File: src/rtl/pc_fetch_sequencer.sv
// Program-counter sequencer and instruction-fetch handshake for the MIPS core.
// Chooses the next PC in priority order and commits it only when a fetched instruction is accepted.
module pc_fetch_sequencer #(
    parameter int              PC_W     = 8,
    parameter logic [PC_W-1:0] RESET_PC = '0,
    parameter int              PC_INC   = 1,
    parameter int              TIMEOUT  = 15
) (
    input  logic            clk,
    input  logic            rst,
    input  logic            imem_ready,
    input  logic            stall,
    input  logic            halt,
    input  logic            branch_taken,
    input  logic [PC_W-1:0] branch_target,
    input  logic            jump,
    input  logic            jal,
    input  logic [PC_W-1:0] jump_target,
    input  logic            jr,
    input  logic [PC_W-1:0] jr_target,
    output logic [PC_W-1:0] pc,
    output logic            imem_req,
    output logic            instr_valid,
    output logic            link_we,
    output logic [PC_W-1:0] link_addr,
    output logic [1:0]      state_o,
    output logic            imem_err,
    output logic [15:0]     redirect_cnt
);

    typedef enum logic [1:0] {
        ST_BOOT   = 2'b00,
        ST_FETCH  = 2'b01,
        ST_WAIT   = 2'b10,
        ST_HALTED = 2'b11
    } state_t;

    localparam logic [PC_W-1:0] PC_STEP     = PC_W'(PC_INC);
    localparam logic [7:0]      TIMEOUT_CNT = 8'(TIMEOUT);

    state_t          state, state_n;
    logic [PC_W-1:0] pc_n;
    logic [PC_W-1:0] seq_pc;
    logic [PC_W-1:0] next_pc;
    logic            redirect;
    logic            commit;
    logic [7:0]      wait_cnt, wait_cnt_n, wait_inc;
    logic            imem_err_n;
    logic [15:0]     redirect_cnt_n;
    logic            link_we_n;
    logic [PC_W-1:0] link_addr_n;

    // Handshake decode and next-PC source selection (jr > jump/jal > branch > sequential)
    always_comb begin
        imem_req    = (state == ST_FETCH) || (state == ST_WAIT);
        instr_valid = imem_req & imem_ready;
        commit      = instr_valid & ~stall;
        seq_pc      = pc + PC_STEP;
        wait_inc    = wait_cnt + 8'd1;
        next_pc     = seq_pc;
        redirect    = 1'b0;
        if (jr) begin
            next_pc  = jr_target;
            redirect = 1'b1;
        end else if (jump || jal) begin
            next_pc  = jump_target;
            redirect = 1'b1;
        end else if (branch_taken) begin
            next_pc  = branch_target;
            redirect = 1'b1;
        end
    end

    // Next-state logic; a stalled instruction is re-presented with control inputs ignored
    always_comb begin
        state_n        = state;
        pc_n           = pc;
        wait_cnt_n     = wait_cnt;
        imem_err_n     = imem_err;
        redirect_cnt_n = redirect_cnt;
        link_we_n      = 1'b0;
        link_addr_n    = link_addr;
        case (state)
            ST_BOOT: begin
                state_n = ST_FETCH;
            end
            ST_FETCH, ST_WAIT: begin
                if (commit) begin
                    wait_cnt_n = 8'd0;
                    if (halt) begin
                        state_n = ST_HALTED;
                    end else begin
                        state_n = ST_FETCH;
                        pc_n    = next_pc;
                        if (redirect && (redirect_cnt != 16'hFFFF))
                            redirect_cnt_n = redirect_cnt + 16'd1;
                        if (jal && !jr) begin
                            link_we_n   = 1'b1;
                            link_addr_n = seq_pc;
                        end
                    end
                end else if (instr_valid) begin
                    state_n    = ST_FETCH;
                    wait_cnt_n = 8'd0;
                end else begin
                    wait_cnt_n = wait_inc;
                    if (wait_inc >= TIMEOUT_CNT) begin
                        imem_err_n = 1'b1;
                        state_n    = ST_HALTED;
                    end else begin
                        state_n = ST_WAIT;
                    end
                end
            end
            default: begin
                state_n = ST_HALTED;
            end
        endcase
    end

    always_ff @(posedge clk) begin
        if (rst) begin
            state        <= ST_BOOT;
            pc           <= RESET_PC;
            wait_cnt     <= 8'd0;
            imem_err     <= 1'b0;
            redirect_cnt <= 16'd0;
            link_we      <= 1'b0;
            link_addr    <= '0;
        end else begin
            state        <= state_n;
            pc           <= pc_n;
            wait_cnt     <= wait_cnt_n;
            imem_err     <= imem_err_n;
            redirect_cnt <= redirect_cnt_n;
            link_we      <= link_we_n;
            link_addr    <= link_addr_n;
        end
    end

    assign state_o = state;

endmodule
File: config.mk
export PLATFORM = ihp-sg13g2
export DESIGN_NAME = pc_fetch_sequencer
export DESIGN_NICKNAME = d
export VERILOG_FILES = /design/src/rtl/pc_fetch_sequencer.sv
export SDC_FILE = /design/constraint.sdc
export NUM_CORES = 1
export LEC_CHECK = 0
export ABC_AREA = 1
export BUFFER_PORTS_ARGS = -buffer_cell sg13g2_buf_2
export CAP_MARGIN = 20
export CORE_ASPECT_RATIO = 1.1
export CORE_MARGIN = 20
export CORE_UTILIZATION = 49
export CTS_CLUSTER_SIZE = 7
export DETAILED_ROUTE_END_ITERATION = 8
export HOLD_SLACK_MARGIN = 0.1
export PLACE_DENSITY = 0.87
export SETUP_SLACK_MARGIN = 0.5
export SLEW_MARGIN = 20
export SYNTH_ARGS = -nofsm -noshare
export SYNTH_HDL_FRONTEND = slang
export SYNTH_SLANG_ARGS = --single-unit
File: constraint.sdc
create_clock -name clk -period 1.5 [get_ports clk]
set_input_delay 0 -clock clk [delete_from_list [all_inputs] [get_ports clk]]
set_output_delay 0 -clock clk [all_outputs]
set_load 0.1 [all_outputs]
======== After elaboration in Yosys (flattened, before gate mapping) ========
Index checks and enable logic that the tools add are counted.
cells by class
  bitwise gates (word level) .............. 7
  $add $sub $neg .......................... 3
  $lt $le $gt $ge ......................... 1
  mux-type cells .......................... 14
  equality and inequality tests ........... 3
  reduce and logical (&&, ||, !) cells .... 12
operator list
  cell                                                  count
  2-to-1 mux 8 bit                                      5
  adder 16 x 1 -> 16 bit (second input constant)        1
  adder 8 x 1 -> 8 bit (second input constant)          2
  != test 16 bit (second input constant)                1
  AND reduction 4 bit                                   3
  >= comparator 8 x 4 -> 1 bit (second input constant)  1
  2-to-1 mux 2 bit                                      3
  2-to-1 mux 1 bit                                      5
  NOT 1 bit                                             5
  case mux 2 bit (2 select lines)                       1
  OR reduction 4 bit                                    1
  AND reduction 3 bit                                   1
  bitwise AND 1 bit                                     2
  == test 2 x 1 -> 1 bit (second input constant)        1
  == test 2 bit (second input constant)                 1
  logical AND 1 bit                                     2
  zero test 2 bit                                       1
  logical OR 1 bit                                      2
  OR reduction 2 bit                                    1
  zero test 1 bit                                       1
storage, ports and cells
  register bits ........................... 44
  output and inout port bits .............. 38
  logic and storage cells ................. 47
  input bits .............................. 33

======== Depth between registers and ports, before layout ========
  depth after elaboration ................. 6
  depth in mapped cells ................... 12
  mapped depth without buffers ............ 11

======== Worst setup path before layout ========
Ideal clock, no wire load.
  path type ............................... register -> register
  start point ............................. register state[0], in the netlist state_o[0]
  end point ............................... register imem_err
  stages on the path, launching flop included .. 7
  slack ................................... -0.710 ns
  library setup time ...................... 0.126 ns
  data required time ...................... 1.374 ns
  path buffers ............................ 0
  arrival time ............................ 2.084 ns
  path through ............................ dfrbpq_1 -> nor2_1 -> nor2b_1 -> inv_1 -> nor2_1 -> nand2b_1 -> a21oi_1
on the way
  cells in the longest elaborated chain, start to end .. 6
  elaborated cells between the ends (all ways) .. 9
  those cells by class .................... 2 x eq/ne; 4 x bitwise; 3 x reduce/logical
ends and longest elaborated chain
  item                                                     RTL line  text
  from (decl)                                              41        state_t state, state_n;
  from (signal assigned)                                   131       state <= state_n;
  == test 2 x 1 -> 1 bit or == test 2 bit (tied branches)  55        imem_req = (state == ST_FETCH) || (state == ST_WAIT);
  logical OR 1 bit (*)                                     55
  net imem_req                                             22        output logic imem_req,
  bitwise AND 1 bit (*)                                    56        instr_valid = imem_req & imem_ready;
  bitwise AND 1 bit                                        57        commit = instr_valid & ~stall;
  NOT 1 bit (no source line)                               --
  AND reduction 4 bit (no source line) (*)                 --
  to (signal assigned)                                     134       imem_err <= imem_err_n;
  to (decl)                                                27        output logic imem_err,
The timed path passes the listed nets; every way through them passes the cells marked *.
A chain may end at the register's enable or synchronous reset.

======== Final worst setup path ========
  start point ............................. register redirect_cnt[0]
  end point ............................... register redirect_cnt[10]
on the way
  cells in the longest elaborated chain, start to end .. 3
  elaborated cells between the ends (all ways) .. 4
  those cells by class .................... 1 x add/sub; 1 x eq/ne; 2 x reduce/logical
ends and longest elaborated chain
  item                                                            RTL line  text
  from (decl)                                                     28        output logic [15:0] redirect_cnt
  from (signal assigned)                                          135       redirect_cnt <= redirect_cnt_n;
  branches (longest 3 deep; another with adder 16 x 1 -> 16 bit)  --
Parallel ways; which one is timed is not known.

==> results.json <==
{
  "status": "finished, violations left",
  "violations": "setup timing",
  "cp-end-kind": "flip-flop",
  "startpoint_type": "flip-flop",
  "startpoint": "redirect_cnt[0]",
  "clock-sinks": 44,
  "dieArea_um2": 18350,
  "critPathRequiredTime_ns": 1.60,
  "syn_area_um2": 4462,
  "dr_total_vias": 3035,
  "cts-htree-levels": 3,
  "dpl_worst_slack_ns": -0.03569,
  "grt_pass1_vias": 2753,
  "ys_warn_count": 1,
  "worst_ep_arrival_time_ns": 1.79,
  "drtAntennaViolNets": 0,
  "ir_drop_v": 0.003097,
  "num_rows": 25,
  "grtUsageTotal": 0.09038,
  "clk_pin_slew_worst_paths_ns": 0.05,
  "core_um2": 8573,
  "grt_max_degree": 9,
  "worst_hold_path_type": "in2reg",
  "final_util": 0.8169,
  "dp_cells": 432,
  "grt_pass1_wl_um": 18520,
  "firstDrtPassIters": 4,
  "die_x_um": 131.0,
  "multi_input_comb_area_um2": 2212,
  "drive_gt1_frac": 0.3383,
  "tns_ns": -2.212,
  "crit_type": "reg2reg",
  "slew_headroom": 0.9111,
  "antenna_found_initial": 0,
  "synth_cell_types": 27,
  "nNetsFinal": 566,
  "cap_violations": 0,
  "tightest_slew_ns": 0.2230,
  "p_per_area_nw_per_um2": 362.4,
  "synth-seq-area-share": 0.4831,
  "cts_buffers": 9,
  "root_buffer": "buf_4",
  "holdWs_ns": 0.07105,
  "fin_crit_ns": 1.689,
  "die-height_um": 140.1,
  "antenna-diode-count": 0,
  "p_total_mw": 2.538,
  "syn_avg_cell_area_um2": 14.49,
  "start_util": 0.5204,
  "ys_seq_elements": 44,
  "final-setup-viol-count": 16,
  "worstHoldStart": "branch_taken",
  "ctsLongestPathBuffers": 2,
  "netlist_instances": 308,
  "final.setup.worst_slack_ns": -0.1892,
  "placed_cell_area_um2": 5570,
  "max_freq_ghz": 0.5920,
  "gp_congestion": 0.5597,
  "ios": 71,
  "tap-cell-count": 0,
  "dp_hpwl_um": 7746,
  "grt_overflow": 0,
  "leakagePower_nw": 158.3,
  "path_max_fanout": 8,
  "clk-insertion-delay-late_ns": 0.24,
  "skew_ns": 0.01387,
  "drc_errors": 0,
  "cts_tree": "done",
  "via_per_inst": 5.641,
  "area_growth_syn_to_layout_pct": 56.97,
  "num-fill-cells": 308,
  "regArea_um2": 2179,
  "worstReg2RegStart": "redirect_cnt[0]",
  "stdcell_count": 538,
  "stdcell_area_um2": 7004,
  "wire_per_inst_um": 24.95,
  "finalHoldViolations": 0,
  "drv_fanout": 0,
  "port_buffers": 70,
  "rsz0062_at_grt": "yes",
  "drtIter0Drc": 259,
  "fin_crit_sh": 1.126,
  "slew_viol_final": 0,
  "ctsHoldBuffers": 25,
  "wl_um": 13420
}
[placed cells by master (no fill, tap or decap)]
master	n
nand2_2	18
buf_1	66
a221oi_1	3
dfrbpq_2	13
dlygate4sd3_1	25
nor2b_1	4
nor2_1	14
nor3_1	4
tiehi	44
a21oi_2	19
nand2b_2	1
nor4_2	4
nand2b_1	4
nor2_2	11
nor3_2	3
buf_8	7
xor2_1	7
a21o_1	1
a22oi_1	2
nand2_1	29
inv_1	35
xnor2_1	9
nand3_1	18
nand4_1	3
buf_2	84
and2_1	1
dfrbpq_1	31
nor2b_2	2
o21ai_1	26
buf_4	12
buf_16	1
inv_2	4
inv_8	1
a21oi_1	30
inv_4	2
[Yosys cell counts, drive strengths merged]
master  instances  area [um2]
a21o            1       12.70
a21oi          49       450.0
a221oi          3       43.55
a22oi           2       21.70
and2            1       9.072
buf            12       117.9
dfrbpq         44        2156
inv            38       206.8
nand2          47       348.4
nand2b          5       45.36
nand3          18       163.3
nand4           3       32.66
nor2           25       185.1
nor2b           6       54.43
nor3            7       85.28
nor4            4       54.43
o21ai          26       235.9
tiehi           1       7.258
xnor2           9       130.6
xor2            7       101.6
[per-layer routing]
layer,global-route usage,vias to the layer above,wire [um]
Metal1,-,1463,-
Metal2,0.2638,1404,7524
Metal3,0.1175,168,4998
Metal4,0.0007752,0,901
Metal5,0,-,0
[state kept, by name, indices dropped and copies added, names as in the netlist]
| register | count |
|---|---|
| imem_err | 1 |
| link_addr | 8 |
| link_we | 1 |
| pc | 8 |
| redirect_cnt | 16 |
| state_o | 2 |
| wait_cnt | 8 |
[critical path: stages, from the launching register on]
cell and delay, ns:
dfrbpq_2 0.20, nand2_2 0.05, nor3_2 0.08, nand4_1 0.19, nor3_2 0.16, nand4_1 0.18
nor3_2 0.15, nand3_1 0.17, buf_2 0.13, nand2_2 0.08, nand2_1 0.09, a21oi_1 0.08
[area by class of cell]
class / count / area share
Clock buffer: 12 / 0.02176
Multi-Input combinational cell: 213 / 0.3158
Timing Repair Buffer: 183 / 0.2687
Tie cell: 44 / 0.04560
Inverter: 38 / 0.03394
Clock inverter: 4 / 0.003109
Sequential cell: 44 / 0.3111
[what timing repair did]
item                       CTS  global route
resized for setup           26            50
setup endpoints to repair   38            45
setup buffers               47            18
pin swaps                   16            19
hold endpoints to repair    30             1
[power breakdown]
group	internal, mW	switching (mW)
Clock	0.251	0.296
Combinational	0.144	0.222
Sequential	1.61	0.0135
Total	2.01	0.531
[worst paths after layout]
check,cells after the start,slack (ns),end
hold reg to reg,2,0.30,imem_err
hold / removal,4,0.07,pc[4]
setup / recovery,11,-0.19,redirect_cnt[10]
setup reg to reg,11,-0.19,redirect_cnt[10]
[cells by family after synthesis]
kind of cell           share of synthesized area
XOR/XNOR                                 0.05205
other                                   0.001627
flip-flops                                0.4831
buffers and inverters                    0.07280
AO/OA/AOI/OAI                             0.1712
AND/OR/NAND/NOR                           0.2192
(Power assumes the default switching activity.)
